**src/rtl/serializador.sv**
```systemverilog
// serializador: accepts parallel words on a valid/ready handshake and shifts them out MSB-first with a write strobe.
// Optional build macro PARITY_EN appends an even-parity bit after bit 0 of every word.
module serializador #(
   parameter int WIDTH      = 8,
   parameter int GAP_CYCLES = 1
) (
   input  logic             clk_100KHz,
   input  logic             reset,
   input  logic [WIDTH-1:0] data_in,
   input  logic             valid_in,
   output logic             ready_out,
   input  logic             stall_in,
   output logic             data_out,
   output logic             write_out,
   output logic             busy_out,
   output logic [7:0]       words_sent
);

`ifdef PARITY_EN
   localparam int LAST_IDX = WIDTH;
`else
   localparam int LAST_IDX = WIDTH - 1;
`endif
   localparam int CNT_W    = $clog2(WIDTH + 2);
   localparam int GAP_W    = (GAP_CYCLES > 1) ? $clog2(GAP_CYCLES) : 1;
   localparam int GAP_LAST = (GAP_CYCLES > 0) ? GAP_CYCLES - 1 : 0;

   typedef enum logic [1:0] {IDLE = 2'd0, SHIFT = 2'd1, GAP = 2'd2} state_t;

   state_t           state_q;
   logic [WIDTH-1:0] hold_q;
   logic             hold_vld_q;
   logic             hold_vld_d;
   logic [WIDTH-2:0] shift_q;
   logic [CNT_W-1:0] bitcnt_q;
   logic [GAP_W-1:0] gapcnt_q;
   logic             data_out_q;
   logic             write_q;
   logic [7:0]       words_q;
   logic             accept;
   logic             word_done;
   logic             gap_done;
   logic             launch;
   logic             next_bit;
`ifdef PARITY_EN
   logic             par_q;
`endif

   assign ready_out  = !hold_vld_q;
   assign busy_out   = (state_q != IDLE) || hold_vld_q;
   assign data_out   = data_out_q;
   assign write_out  = write_q;
   assign words_sent = words_q;

   assign accept    = valid_in && ready_out;
   assign word_done = (state_q == SHIFT) && (bitcnt_q == CNT_W'(LAST_IDX));
   assign gap_done  = (state_q == GAP) && (gapcnt_q == GAP_W'(GAP_LAST));
   // A word may start from IDLE, on the final gap cycle, or right after the last bit when there is no gap.
   assign launch    = hold_vld_q && !stall_in &&
                      ((state_q == IDLE) || gap_done || (word_done && (GAP_CYCLES == 0)));
   assign hold_vld_d = accept ? 1'b1 : (launch ? 1'b0 : hold_vld_q);

`ifdef PARITY_EN
   assign next_bit = (bitcnt_q == CNT_W'(WIDTH - 1)) ? par_q : shift_q[WIDTH-2];
`else
   assign next_bit = shift_q[WIDTH-2];
`endif

   always_ff @(posedge clk_100KHz or negedge reset) begin
      if (!reset) begin
         state_q    <= IDLE;
         hold_q     <= '0;
         hold_vld_q <= 1'b0;
         shift_q    <= '0;
         bitcnt_q   <= '0;
         gapcnt_q   <= '0;
         data_out_q <= 1'b0;
         write_q    <= 1'b0;
         words_q    <= '0;
`ifdef PARITY_EN
         par_q      <= 1'b0;
`endif
      end else begin
         if (accept) begin
            hold_q <= data_in;
         end
         hold_vld_q <= hold_vld_d;
         if (word_done) begin
            words_q <= words_q + 8'd1;
         end
         if (launch) begin
            // MSB goes straight to the output; the shifter keeps only the bits still to come.
            shift_q    <= hold_q[WIDTH-2:0];
            data_out_q <= hold_q[WIDTH-1];
            write_q    <= 1'b1;
            bitcnt_q   <= '0;
            state_q    <= SHIFT;
`ifdef PARITY_EN
            par_q      <= ^hold_q;
`endif
         end else begin
            case (state_q)
               IDLE: begin
                  write_q <= 1'b0;
               end
               SHIFT: begin
                  if (word_done) begin
                     write_q  <= 1'b0;
                     gapcnt_q <= '0;
                     state_q  <= (GAP_CYCLES > 0) ? GAP : IDLE;
                  end else begin
                     data_out_q <= next_bit;
                     shift_q    <= shift_q << 1;
                     bitcnt_q   <= bitcnt_q + CNT_W'(1);
                  end
               end
               GAP: begin
                  write_q <= 1'b0;
                  if (gap_done) begin
                     state_q <= IDLE;
                  end else begin
                     gapcnt_q <= gapcnt_q + GAP_W'(1);
                  end
               end
               default: begin
                  write_q <= 1'b0;
                  state_q <= IDLE;
               end
            endcase
         end
      end
   end

endmodule

```
**config.mk**
```make
export PLATFORM = asap7
export DESIGN_NAME = serializador
export DESIGN_NICKNAME = d
export VERILOG_FILES = /design/src/rtl/serializador.sv
export SDC_FILE = /design/constraint.sdc
export NUM_CORES = 1
export LEC_CHECK = 0
export BUFFER_PORTS_ARGS = -buffer_cell BUFx2_ASAP7_75t_R
export CORE_ASPECT_RATIO = 2
export CORE_UTILIZATION = 60
export CORNER = TC
export CTS_BUF_LIST = BUFx16f_ASAP7_75t_R
export DETAILED_ROUTE_END_ITERATION = 6
export PLACE_DENSITY = 0.89
export RECOVER_POWER = 100
export SLEW_MARGIN = 20
export SYNTH_ARGS = -nofsm -noshare
export SYNTH_HDL_FRONTEND = slang
export SYNTH_SLANG_ARGS = --single-unit
export TNS_END_PERCENT = 50
```
**constraint.sdc**
```tcl
# times in ps, capacitances in fF
create_clock -name clk_100KHz -period 670 [get_ports clk_100KHz]
set_clock_uncertainty 10 [all_clocks]
set_input_delay 100.5 -clock clk_100KHz [delete_from_list [all_inputs] [get_ports clk_100KHz]]
set_output_delay 100.5 -clock clk_100KHz [all_outputs]
set_load 5 [all_outputs]
```
# Word level (Yosys, flattened, before mapping)
# Index checks and enable logic that the tools add are counted.
dict set report classes {
  add_sub_neg 3
  eq_ne 9
  n_mux 20
  bitwise_logic 2
  reduce_logical 17
}
# operator count
set ops {}
lappend ops {{$mux W7} 3}
lappend ops {{$mux W4} 3}
lappend ops {{$mux W1} 9}
lappend ops {{$add A8 B1 Y8 const B} 1}
lappend ops {{$reduce_bool A2 Y1} 4}
lappend ops {{$mux W2} 3}
lappend ops {{$ne A2 B2 Y1 const B} 3}
lappend ops {{$ne A3 B3 Y1 const B} 2}
lappend ops {{$pmux W2 S3} 1}
lappend ops {{$logic_and A1 B1 Y1} 5}
lappend ops {{$add A4 B1 Y4 const B} 1}
lappend ops {{$eq A4 B3 Y1 const B} 1}
lappend ops {{$reduce_and A4 Y1} 1}
lappend ops {{$reduce_and A3 Y1} 1}
lappend ops {{$eq A2 B1 Y1 const B} 1}
lappend ops {{$eq A2 B2 Y1 const B} 1}
lappend ops {{$logic_not A1 Y1} 2}
lappend ops {{$logic_not A2 Y1} 1}
lappend ops {{$logic_or A1 B1 Y1} 2}
lappend ops {{$ne A2 B1 Y1 const B} 1}
lappend ops {{$not A1 Y1} 2}
lappend ops {{$pmux W1 S2} 1}
lappend ops {{$reduce_and A2 Y1} 1}
lappend ops {{$add A1 B1 Y1 const B} 1}
dict set report totals {
  reg_bits 33
  inputBits 12
  output_inout_bits 12
  wordCells 60
}

# Longest topological paths before layout
# Gate-level depths: netlist of run 1.
dict set report depth {
  ltp_word 6
  ltp_mapped 6
  depth_no_buf 4
}

# Worst setup path after synthesis of run 1
# Ideal clock, no wire load.
dict set report synth_path {
  path_kind {reg2reg}
  start {register bitcnt_q[1]}
  end {register words_q[7] (netlist: words_sent[7])}
  setup_time_ps 28.0
  t_arrival_ps 253.1
  required_ps 632.0
  slack_ps 378.9
  path_stages_with_launch 6
  n_path_buf 1
  period_less_slack_ps 291.1
  path_cell_list {DFFASRHQNx1 OR3x1 OR5x1 BUFx3 OR5x1 XNOR2x1}
}
dict set report synth_via {
  elab_chain_cells 2
}
# item line
set synth_rtl {}
lappend synth_rtl {{start, declared} 35} ;# logic [CNT_W-1:0] bitcnt_q;
lappend synth_rtl {{start signal, assigned} 114} ;# bitcnt_q <= bitcnt_q + CNT_W'(1);
lappend synth_rtl {{$eq A4 B3 Y1} 56} ;# assign word_done = (state_q == SHIFT) && (bitcnt_q == CNT_W'(LAST_IDX));
lappend synth_rtl {{$logic_and A1 B1 Y1} 56}
lappend synth_rtl {{end signal, assigned} 89} ;# words_q <= words_q + 8'd1;
lappend synth_rtl {{end, declared} 39} ;# logic [7:0] words_q;
# No other way between the ends.
# A chain may end at the register's enable or synchronous reset.

# Worst setup path in the final report of run 1
dict set report layout_path {
  start {register bitcnt_q[0]}
  end {register words_q[7] (netlist: words_sent[7])}
}
# Same word-level chain as after synthesis.

==> results of run 1 <==
==> registers in the layout (all words and copies together), names as in the netlist <==
name	count
shift_q	7
data_out	1
state_q	2
hold_q	8
words_sent	8
gapcnt_q	1
write_out	1
hold_vld_q	1
bitcnt_q	4
==> through the flow <==
| stage | worst slack [ps] | hold WS (ps) | util | total power, mW | cell area (sq um) |
|---|---|---|---|---|---|
| finish | 363.2 | 47.68 | 0.8048 | 0.2940 | 28.74 |
| global route | 360.5 | 49.00 | 0.8048 | 0.3031 | 28.74 |
| CTS | 364.1 | 48.09 | 0.8048 | 0.2949 | 28.74 |
| detailed placement | 361.9 | 48.34 | 0.7562 | 0.2181 | 27.00 |
| global placement | 370.4 | 48.18 | 0.7562 | 0.2159 | 27.00 |
| floorplan | 378.9 | 45.68 | - | 0.2049 | 24.04 |
==> power by group <==
part | total (mW) | switching, mW | internal [mW] | leakage (nW)
clock | 0.0752 | 0.0230 | 0.0522 | 2.63
combinational | 0.110 | 0.0565 | 0.0539 | 10.4
sequential | 0.108 | 0.0215 | 0.0869 | 5.65
==> layout make-up <==
cell class                 instances  area [sq um]
clock inverter                     3        0.1312
fill                             163         6.969
sequential                        33         12.51
multi-input combinational         82         8.865
timing repair buffer              23         1.677
inverter                          16        0.6998
clock buffer                       5         1.604
tap                               62         1.808
tie                               33         1.443
==> path summary, 6_finish.rpt <==
check,to,from
setup / recovery,words_sent[7],bitcnt_q[0]
hold / removal,shift_q[5],hold_q[5]
setup reg to reg,words_sent[7],bitcnt_q[0]
hold reg to reg,shift_q[5],hold_q[5]
max in group asynchronous,hold_q[6],reset
min in group asynchronous,words_sent[0],reset
==> cells by family (layout without fill, tap and decap cells) <==
group | after synthesis | after routing | synth area share
AND/OR/NAND/NOR | 41 | 41 | 0.1655
other | 1 | 33 | 0.001932
XOR/XNOR | 8 | 8 | 0.05795
buffers and inverters | 22 | 47 | 0.05409
flip-flops | 33 | 33 | 0.5525
AO/OA/AOI/OAI | 33 | 33 | 0.1681
==> cell usage after synthesis, drive strengths merged <==
cell type	number
DFFASRHQN	33
INV	16
NAND2	13
AND2	9
AO21	9
OA21	9
OAI22	8
XNOR2	8
BUF	6
NOR2	5
OR3	5
AND3	4
OA211	3
OAI21	3
OR4	2
OR5	2
AO211	1
NOR3	1
TIEHI	1
==> metal layers <==
| metal | GRT usage | vias up | routed length [microns] |
|---|---|---|---|
| M6 | 0 | 0 | 0 |
| M4 | 0.02680 | 17 | 33 |
| M1 | - | 531 | - |
| M3 | 0.1590 | 109 | 198 |
| M2 | 0.1344 | 789 | 109 |
| M7 | 0 | - | 0 |
| M5 | 0.03493 | 0 | 17 |
==> critical path: stages, from the launching register on <==
cell	delay, ps
DFFASRHQNx1_ASAP7_75t_R	81
OR3x1_ASAP7_75t_R	47
OR5x1_ASAP7_75t_R	74
OR5x1_ASAP7_75t_R	59
XNOR2x1_ASAP7_75t_R	15
==> summary.txt, run 1 <==
Die
  • Starting utilization of the core area: 0.6342
  • Site Rows: 31
  • Vertical die dimension: 10.69 microns
  • Die footprint: 67.78 sq um
  • Top-Level Pins: 24
  • Chip width: ~6.3 microns
  • Area of the core: 35.71 sq um

Clock tree
  • CTS Buffer Depth: 2
  • Clock input transition at the sequential cells of the worst setup and hold paths: just over 9 ps
  • Post-CTS Setup Repair Bufs: 0
  • Buffer type at the clock tree root: BUFx16f_ASAP7_75t_R
  • TritonCTS clock tree: built
  • Total clock buffers created by CTS: 5
  • Number of gates resized after CTS: 0
  • Sinks on Clock Net: 33
  • H-tree lvl count: 2
  • Insertion delay to the later sink of the worst-skew pair: 39 ps
  • Count of hold buffers inserted by post-cts repair: 0

Global routing
  • Number of global-route vias before repair: roughly 1500
  • Overall Global Routing Usage: 0.07278
  • Maximum number of pins on one net before global-route repair: 34
  • Gr ovfl total: 0
  • Global-route wire length before repair: 632 microns

Setup path
  • Crit path kind: reg2reg
  • CP startpoint kind: register
  • Critical path required time: 678 ps
  • CP Data Arrival Time: 315 ps
  • Peak fanout along the critical path: 7
  • Kind of end point of the critical path: register
  • Number of cell instances on the worst register-to-register path: 4
  • Reg-to-reg slack, setup: between 300 and 400 ps

Timing
  • Least-Margin Pin Slew: roughly 140 ps
  • Final worst path period share: 0.4580
  • Minimum clock period after layout: 306.8 ps
  • Worst max-slew margin expressed relative to the limit: 0.5546
  • Post-route setup TNS: 0 ps
  • Pins Over Slew Limit: 0
  • Peak Freq: approximately 3300 MHz
  • Unrepaired setup endpoints after global routing: no
  • Number of failing hold endpoints at the final stage: 0
  • Number of setup violations in the final report: 0

Finish
  • Share of final-layout standard cells stronger than drive strength 1: 0.2872
  • Post-layout net count: between 200 and 250
  • Final antenna diode count: 0
  • Top library cells by usage in the layout, fill and taps aside: 33 x DFFASRHQNx1_ASAP7_75t_R, 33 x TIEHIx1_ASAP7_75t_R, 23 x BUFx2_ASAP7_75t_R, 19 x INVx1_ASAP7_75t_R, 13 x NAND2x1_ASAP7_75t_R
  • Area grow syn2layout: 26.91%
  • Final std cells w/o fill: approximately 260

Placed design
  • I/O Buffers: 23
  • Number of placed instances, taps included: approximately 250
  • Half-perimeter wire length after detailed placement: about 270 microns
  • Final weighted congestion of routability-driven global placement: approximately 0.5

Yosys
  • Fraction of synthesized cell area taken by the top area cell type: 0.5525
  • Synthesized instance count: around 140
  • Synth area leader: DFFASRHQNx1_ASAP7_75t_R
  • Register bit total from synthesis: 33
  • Post-synthesis cell area: approximately 23 sq um
  • Ranking of synthesized cells by area: DFFASRHQNx1_ASAP7_75t_R 55%, OAI22x1_ASAP7_75t_R 5.2%, NAND2x1_ASAP7_75t_R 5.0%
  • Library cells used by synthesis: 22
  • Average instance area after synthesis: approximately 0.16 sq um
  • Post-synthesis sequential area ratio: 0.5525
  • Total number of yosys warnings: 1

Drt
  • Via count: roughly 1400
  • Via-to-Cell Ratio: approximately 5.6
  • Detailed-route wire length per cell: approximately 1.4 microns
  • DRC violation count after routing: 0
  • Aggregate routed wire length: around 360 microns
  • Detailed Routing Iterations Pass 1: 3
  • Number of antenna-violating nets in the routed design: 0
  • Initial drt markers: 11

Power and ir drop
  • VDD IR max: roughly 3.6 mV
  • Cell leakage power: 18.65 nW
  • Cell Pwr Density: just over 10000 nW/um^2

Run status
  • Status: finished clean

Min path
  • Worst Hold Path Cells: 1
  • Class of the most critical hold timing path: reg2reg

Flow run
  • Number of max-cap violations: 0
Power figures use the tool's default switching activity.
==> run 2: changes to the inputs <==
--- a/config.mk
+++ b/config.mk
@@ -5,13 +5,14 @@
 export SDC_FILE = /design/constraint.sdc
 export NUM_CORES = 1
 export LEC_CHECK = 0
+export ABC_AREA = 1
 export BUFFER_PORTS_ARGS = -buffer_cell BUFx2_ASAP7_75t_R
 export CORE_ASPECT_RATIO = 2
-export CORE_UTILIZATION = 60
+export CORE_UTILIZATION = 58
 export CORNER = TC
 export CTS_BUF_LIST = BUFx16f_ASAP7_75t_R
 export DETAILED_ROUTE_END_ITERATION = 6
-export PLACE_DENSITY = 0.89
+export PLACE_DENSITY = 0.86
 export RECOVER_POWER = 100
 export SLEW_MARGIN = 20
 export SYNTH_ARGS = -nofsm -noshare
==> constraint.sdc (replaced) <==
# times in ps, capacitances in fF
create_clock -name clk_100KHz -period 300 [get_ports clk_100KHz]
set_clock_uncertainty 10 [all_clocks]
set_input_delay 45 -clock clk_100KHz [delete_from_list [all_inputs] [get_ports clk_100KHz]]
set_output_delay 45 -clock clk_100KHz [all_outputs]
set_load 5 [all_outputs]
==> run 2 against run 1 <==
Global-route usage fell by 0.20 points; count of clock-buffer cells in the layout did not move; clock power is 130% higher; largest cell class unchanged; wire length up 7.0%; power increased by 130%; first-iteration DRC count grew to 3.4 times the previous value; register-to-register slack got worse by 340 ps; critical path type unchanged; non-clock buffer count grew 3; sequential share of layout area is 3.7 points lower; area after synthesis is 10% higher; critical path depth grew 2.
==> summary.txt, run 2 <==
Run status
  • Status: finished clean

Clock tree
  • CTS Buffer Depth: 2
  • Buffer type at the clock tree root: BUFx16f_ASAP7_75t_R
  • Post-CTS Setup Repair Bufs: 0
  • Total clock buffers created by CTS: 5
  • Sinks on Clock Net: 33
  • Insertion delay to the later sink of the worst-skew pair: 39 ps
  • Number of gates resized after CTS: 0
  • TritonCTS clock tree: built
  • H-tree lvl count: 2
  • Clock input transition at the sequential cells of the worst setup and hold paths: between 9 and 10 ps
  • Count of hold buffers inserted by post-cts repair: 0

Setup path
  • Crit-path leading delay family: flip-flops
  • Peak fanout along the critical path: 14
  • Library cell contributing the largest single delay on the critical path: DFFASRHQNx1_ASAP7_75t_R
  • Cells along the critical path: NOR2x2 > NAND3x1 > AOI21x1 > BUFx2 > NAND2x1 > OAI21x1
  • CP startpoint kind: register
  • Crit path kind: reg2reg
  • CP Data Arrival Time: about 280 ps
  • Maximum cell stage delay along the critical path: between 80 and 90 ps
  • Number of buffer and inverter instances along the worst setup path: 1
  • Critical path required time: just over 300 ps
  • Kind of end point of the critical path: register

Yosys
  • Fraction of synthesized cell area taken by the top area cell type: 0.5000
  • Synth area leader: DFFASRHQNx1_ASAP7_75t_R
  • Post-synthesis sequential area ratio: 0.5000
  • Commonest cells in the netlist: 33 x DFFASRHQNx1_ASAP7_75t_R, 29 x INVx1_ASAP7_75t_R, 21 x NOR2x1_ASAP7_75t_R, 14 x AO21x1_ASAP7_75t_R, 12 x NAND2x1_ASAP7_75t_R
  • Post-synthesis cell area: ~25 sq um
  • Average instance area after synthesis: about 0.15 sq um
  • Dominant synthesized flop cell: DFFASRHQNx1_ASAP7_75t_R
  • Dominant cell by count in the synthesized netlist: DFFASRHQNx1_ASAP7_75t_R
  • Library cells used by synthesis: 24
  • Total number of yosys warnings: 1
  • Compound-gate portion of the synthesized area: 0.1579
  • Share of synthesized cell area in and, or, nand and nor gates: 0.2372
  • Ranking of synthesized cells by area: DFFASRHQNx1_ASAP7_75t_R 50%, NOR2x1_ASAP7_75t_R 7.3%, OAI21x1_ASAP7_75t_R 5.1%
  • Area share of xor/xnor cells in the synthesized design: 0.03263
  • Combinational family with the most area after synthesis: simple AND/OR/NAND/NOR gates
  • Share of flip-flops with an asynchronous set or reset: 1.000
  • Area share of fa/ha/maj cells after synthesis: 0
  • Register bit total from synthesis: 33
  • Synthesized instance count: ~170

Flow run
  • Number of max-cap violations: 0

Timing
  • Post-route setup TNS: 0 ps
  • Final worst path period share: 0.9111
  • Unrepaired setup endpoints after global routing: no
  • Number of failing hold endpoints at the final stage: 0
  • Number of setup violations in the final report: 0
  • Minimum clock period after layout: approximately 270 ps
  • Least-Margin Pin Slew: 149.6 ps
  • Worst max-slew margin expressed relative to the limit: 0.5326
  • Pins Over Slew Limit: 0
  • Final setup slack of the worst path: between 20 and 30 ps
  • Peak Freq: ~3700 MHz

Die
  • Top-Level Pins: 24
  • Area of the core: 42.14 sq um
  • Vertical die dimension: between 10 and 15 microns
  • Starting utilization of the core area: 0.5938
  • Chip width: ~6.6 microns
  • Die footprint: 75.00 sq um
  • Site Rows: 34

Drt
  • Detailed Routing Iterations Pass 1: 2
  • Via count: 1556
  • Number of antenna-violating nets in the routed design: 0
  • DRC violation count after routing: 0
  • Via-to-Cell Ratio: 5.257
  • Initial drt markers: 37
  • Aggregate routed wire length: around 380 microns
  • Detailed-route wire length per cell: 1.294 microns

Placed design
  • Worst setup slack before clock tree synthesis: 40.89 ps
  • Final weighted congestion of routability-driven global placement: 0.5078
  • I/O Buffers: 23
  • Half-perimeter wire length after detailed placement: around 280 microns

Min path
  • Class of the most critical hold timing path: in2async

Global routing
  • Overall Global Routing Usage: 0.07076
  • Global-route wire length before repair: ~660 microns
  • Gr ovfl total: 0
  • Number of global-route vias before repair: 1543
  • Maximum number of pins on one net before global-route repair: 34

Power and ir drop
  • Cell leakage power: slightly above 20 nW
  • Cell Pwr Density: ~22000 nW/um^2
  • VDD IR max: ~10 mV

Finish
  • Area grow syn2layout: 25.64%
  • Share of final-layout standard cells stronger than drive strength 1: 0.2368
  • Final antenna diode count: 0
  • Area occupied by registers: 12.51 sq um
  • Post-layout net count: about 240
  • Count of fill cells added during filler insertion: between 200 and 250
  • Multi-input gate area in the final layout: approximately 11 sq um
  • Top library cells by usage in the layout, fill and taps aside: 33 x DFFASRHQNx1_ASAP7_75t_R, 33 x TIEHIx1_ASAP7_75t_R, 31 x INVx1_ASAP7_75t_R, 25 x BUFx2_ASAP7_75t_R, 22 x NOR2x1_ASAP7_75t_R
==> run 2: cell types whose count changed after synthesis, moves of 5 or more <==
cell / change
AND2x2_ASAP7_75t_R: -6
OAI22x1_ASAP7_75t_R: -7
INVx1_ASAP7_75t_R: +13
AO21x1_ASAP7_75t_R: +5
NOR2x1_ASAP7_75t_R: +16
OAI21x1_ASAP7_75t_R: +8
XNOR2x2_ASAP7_75t_R: -6
AOI21x1_ASAP7_75t_R: +5
==> run 2: path summary, 6_finish.rpt <==
check / from / endpoint / slack, ps / cells after the start
max in group asynchronous: reset / words_sent[7] / 227 / 1
worst max register to register: bitcnt_q[0] / shift_q[2] / 27 / 6
min in group clk_100KHz: data_in[1] / hold_q[1] / 18 / 2
worst min register to register: shift_q[0] / shift_q[0] / 47 / 1
worst max-delay path: bitcnt_q[0] / shift_q[2] / 27 / 6
worst min-delay path: reset / words_sent[6] / 16 / 1
==> run 2: power by group <==
group	internal [mW]	leakage (nW)	total, mW	switching (mW)
combinational	0.110	12.2	0.286	0.176
clock	0.117	2.69	0.172	0.0548
sequential	0.185	5.34	0.228	0.0435
total	0.411	20.2	0.686	0.274
==> run 2: metal layers <==
| metal | vias up | global-route usage | wire, microns |
|---|---|---|---|
| M1 | 599 | - | - |
| M2 | 850 | 0.1348 | 123 |
| M3 | 84 | 0.1523 | 212 |
| M4 | 23 | 0.02890 | 31 |
| M5 | 0 | 0.02854 | 16 |
| M6 | 0 | 0 | 0 |
| M7 | - | 0 | 0 |
==> run 2: through the flow <==
stage | cell area [sq um] | hold WS [ps] | utilization | cells | power (mW)
final | 31.43 | 15.70 | 0.7460 | 296 | 0.6857
after global routing | 31.43 | 16.33 | 0.7460 | 296 | 0.7099
after CTS | 31.67 | 17.44 | 0.7516 | 296 | 0.6962
after detailed placement | 29.90 | 47.03 | 0.7097 | 288 | 0.5209
after global placement | 29.90 | 45.96 | 0.7097 | 288 | 0.5147
after floorplan | 26.42 | 13.84 | - | 198 | 0.4864
==> run 2: kinds of logic (layout without fill, tap and decap cells) <==
group,after synthesis,in the layout
other cells,1,33
flops,33,33
compound gates,38,38
xor+xnor,5,5
buf+inv,34,64
simple gates,55,55
==> run 2: cell type report <==
type | instances | share of cell area
clock buffers | 5 | 0.05102
multi-input cells | 98 | 0.3344
flip-flops and latches | 33 | 0.3980
well taps | 68 | 0.06308
repair buffers | 26 | 0.06076
tie cells | 33 | 0.04592
clock inverters | 3 | 0.005102
inverters | 30 | 0.04174
==> run 3: changes to the inputs <==
--- a/config.mk
+++ b/config.mk
@@ -12,8 +12,9 @@
 export CORNER = TC
 export CTS_BUF_LIST = BUFx16f_ASAP7_75t_R
 export DETAILED_ROUTE_END_ITERATION = 6
+export GPL_TIMING_DRIVEN = 0
 export PLACE_DENSITY = 0.86
-export RECOVER_POWER = 100
+export RECOVER_POWER = 25
 export SLEW_MARGIN = 20
 export SYNTH_ARGS = -nofsm -noshare
 export SYNTH_HDL_FRONTEND = slang
==> run 3 against run 2 <==
Setup slack better by 3.9 ps; count of clock-buffer cells in the layout stayed put; utilization is 1.0 points higher; critical path type unchanged; largest cell class unchanged; first-iteration DRC count is 32% lower; combinational power is 7.0% higher; register-to-register slack better by 4 ps; die area stayed put; via count is 4.3% lower; clock power hardly changed; sequential share of layout area is 0.53 points lower; largest power group unchanged; critical path depth is 1 lower.
==> summary.txt, run 3 (same netlist as run 2, synthesis figures left out) <==
Die
  • Starting utilization of the core area: 0.5938
  • Site Rows: 34
  • Area of the core: 42.14 sq um
  • Vertical die dimension: 11.29 microns
  • Top-Level Pins: 24
  • Chip width: between 6 and 7 microns
  • Die footprint: about 75 sq um

Power and ir drop
  • Cell leakage power: between 20 and 25 nW
  • Overall Power: approximately 0.7 mW
  • Cell Pwr Density: about 22000 nW/um^2
  • VDD IR max: approximately 12 mV

Timing
  • Peak Freq: roughly 3700 MHz
  • Minimum clock period after layout: ~270 ps
  • Final setup slack of the worst path: between 30 and 40 ps
  • Worst hold slack after final layout: around 17 ps
  • Worst max-slew margin expressed relative to the limit: 0.5661
  • Unrepaired setup endpoints after global routing: no
  • Number of setup violations in the final report: 0
  • Final worst path period share: 0.8980
  • Least-Margin Pin Slew: about 140 ps
  • Post-route setup TNS: 0 ps
  • Pins Over Slew Limit: 0
  • Number of failing hold endpoints at the final stage: 0

Finish
  • Top library cells by usage in the layout, fill and taps aside: 33 x DFFASRHQNx1_ASAP7_75t_R, 33 x TIEHIx1_ASAP7_75t_R, 29 x INVx1_ASAP7_75t_R, 25 x BUFx2_ASAP7_75t_R, 21 x NOR2x1_ASAP7_75t_R
  • Final antenna diode count: 0
  • Post-layout net count: between 200 and 250
  • Count of fill cells added during filler insertion: between 200 and 250
  • Area grow syn2layout: 27.33%
  • Share of final-layout standard cells stronger than drive strength 1: 0.2576
  • Non-Filler Cell Area, Final: 31.86 sq um

Min path
  • Worst Hold Path Cells: 2
  • Worst Hold Path EP: hold_q[0]
  • Class of the most critical hold timing path: in2reg
  • Min-Delay Startpoint: data_in[0]

Clock tree
  • Buffer type at the clock tree root: BUFx16f_ASAP7_75t_R
  • Count of hold buffers inserted by post-cts repair: 0
  • Number of gates resized after CTS: 0
  • H-tree lvl count: 2
  • CTS Buffer Depth: 2
  • Sinks on Clock Net: 33
  • Post-CTS Setup Repair Bufs: 0
  • Clock input transition at the sequential cells of the worst setup and hold paths: between 10 and 15 ps
  • Insertion delay to the later sink of the worst-skew pair: ~40 ps
  • TritonCTS clock tree: built
  • Total clock buffers created by CTS: 5

Setup path
  • Worst r2r src: state_q[1]
  • Number of cell instances on the worst register-to-register path: 5
  • Crit path kind: reg2reg
  • Maximum cell stage delay along the critical path: approximately 66 ps
  • Kind of end point of the critical path: register
  • Library cell contributing the largest single delay on the critical path: DFFASRHQNx1_ASAP7_75t_R
  • CP startpoint kind: register
  • CP Data Arrival Time: roughly 280 ps
  • Critical path required time: slightly above 300 ps
  • Reg-to-reg slack, setup: around 31 ps
  • Peak fanout along the critical path: 6
  • Critical R2R Capture: words_sent[5]
  • Cells along the critical path: INVx1 > NOR2x2 > NAND3x1 > NOR2x1 > XOR2x2

Placed design
  • Final weighted congestion of routability-driven global placement: 0.5100
  • Placed instance area: approximately 30 sq um
  • I/O Buffers: 23
  • Half-perimeter wire length after detailed placement: 281.4 microns
  • Worst setup slack before clock tree synthesis: between 30 and 40 ps

Drt
  • DRC violation count after routing: 0
  • Initial drt markers: 25
  • Via-to-Cell Ratio: ~5
  • Detailed-route wire length per cell: 1.269 microns
  • Detailed Routing Iterations Pass 1: 3
  • Via count: roughly 1500
  • Number of antenna-violating nets in the routed design: 0
  • Aggregate routed wire length: between 300 and 400 microns

Global routing
  • Global-route wire length before repair: 660 microns
  • Overall Global Routing Usage: 0.06950
  • Maximum number of pins on one net before global-route repair: 34
  • Number of global-route vias before repair: around 1500
  • Gr ovfl total: 0

Run status
  • Status: finished clean

Flow run
  • Number of max-cap violations: 0
run 3: changes by cell type in the layout (fill, tap and decap cells not counted):
| cell | change |
|---|---|
| NAND3x1_ASAP7_75t_R | -1 |
| NOR2x2_ASAP7_75t_R | +1 |
| INVx1_ASAP7_75t_R | -2 |
| INVx2_ASAP7_75t_R | +2 |
| BUFx3_ASAP7_75t_R | -1 |
| NOR2x1_ASAP7_75t_R | -1 |
| NAND3x2_ASAP7_75t_R | +1 |
| BUFx6f_ASAP7_75t_R | +2 |
run 3: metrics by stage:
stage | instances | util
finish | 297 | 0.7561
global route | 297 | 0.7561
CTS | 297 | 0.7561
detailed placement | 289 | 0.7138
global placement | 289 | 0.7138
floorplan | 198 | -
run 3: critical path: cells and delay by family (launching register included):
kind	cells	cell delay, ps
buf+inv	1	26
simple gates	3	108
flops	1	66
xor+xnor	1	39
run 3: layer usage:
metal	part of all wire	GRT usage	vias to the layer above	wire, microns
M4	0.072	0.03237	18	27
M6	0	0	0	0
M1	-	-	601	-
M3	0.55	0.1485	56	207
M2	0.34	0.1334	814	129
M5	0.034	0.02462	0	13
M7	0	0	-	0
run 3: report_power, final:
part           internal [mW]  switching [mW]  leakage, nW
clock                  0.117          0.0564         2.71
sequential             0.185          0.0395         5.34
combinational          0.120           0.186         12.6
run 3: how the worst max path moves through the flow:
stage / from / to / slack (ps) / cells past startpoint
after floorplan: hold_vld_q / shift_q[3] / 31 / 6
after global placement: state_q[1] / words_sent[5] / 36 / 5
after detailed placement: state_q[1] / words_sent[5] / 35 / 5
after CTS: state_q[1] / words_sent[5] / 30 / 5
after global routing: state_q[1] / words_sent[5] / 21 / 5
final: state_q[1] / words_sent[5] / 31 / 5
run 3: cell type report:
| type | count | area (sq um) | share of cell area |
|---|---|---|---|
| clock inverter | 3 | 0.1750 | 0.005492 |
| tap | 68 | 1.983 | 0.06224 |
| sequential | 33 | 12.51 | 0.3927 |
| multi-input combinational | 98 | 10.70 | 0.3359 |
| clock buffer | 5 | 1.604 | 0.05034 |
| inverter | 30 | 1.327 | 0.04165 |
| buffer | 4 | 0.4374 | 0.01373 |
| timing repair buffer | 23 | 1.677 | 0.05263 |
| tie | 33 | 1.443 | 0.04531 |
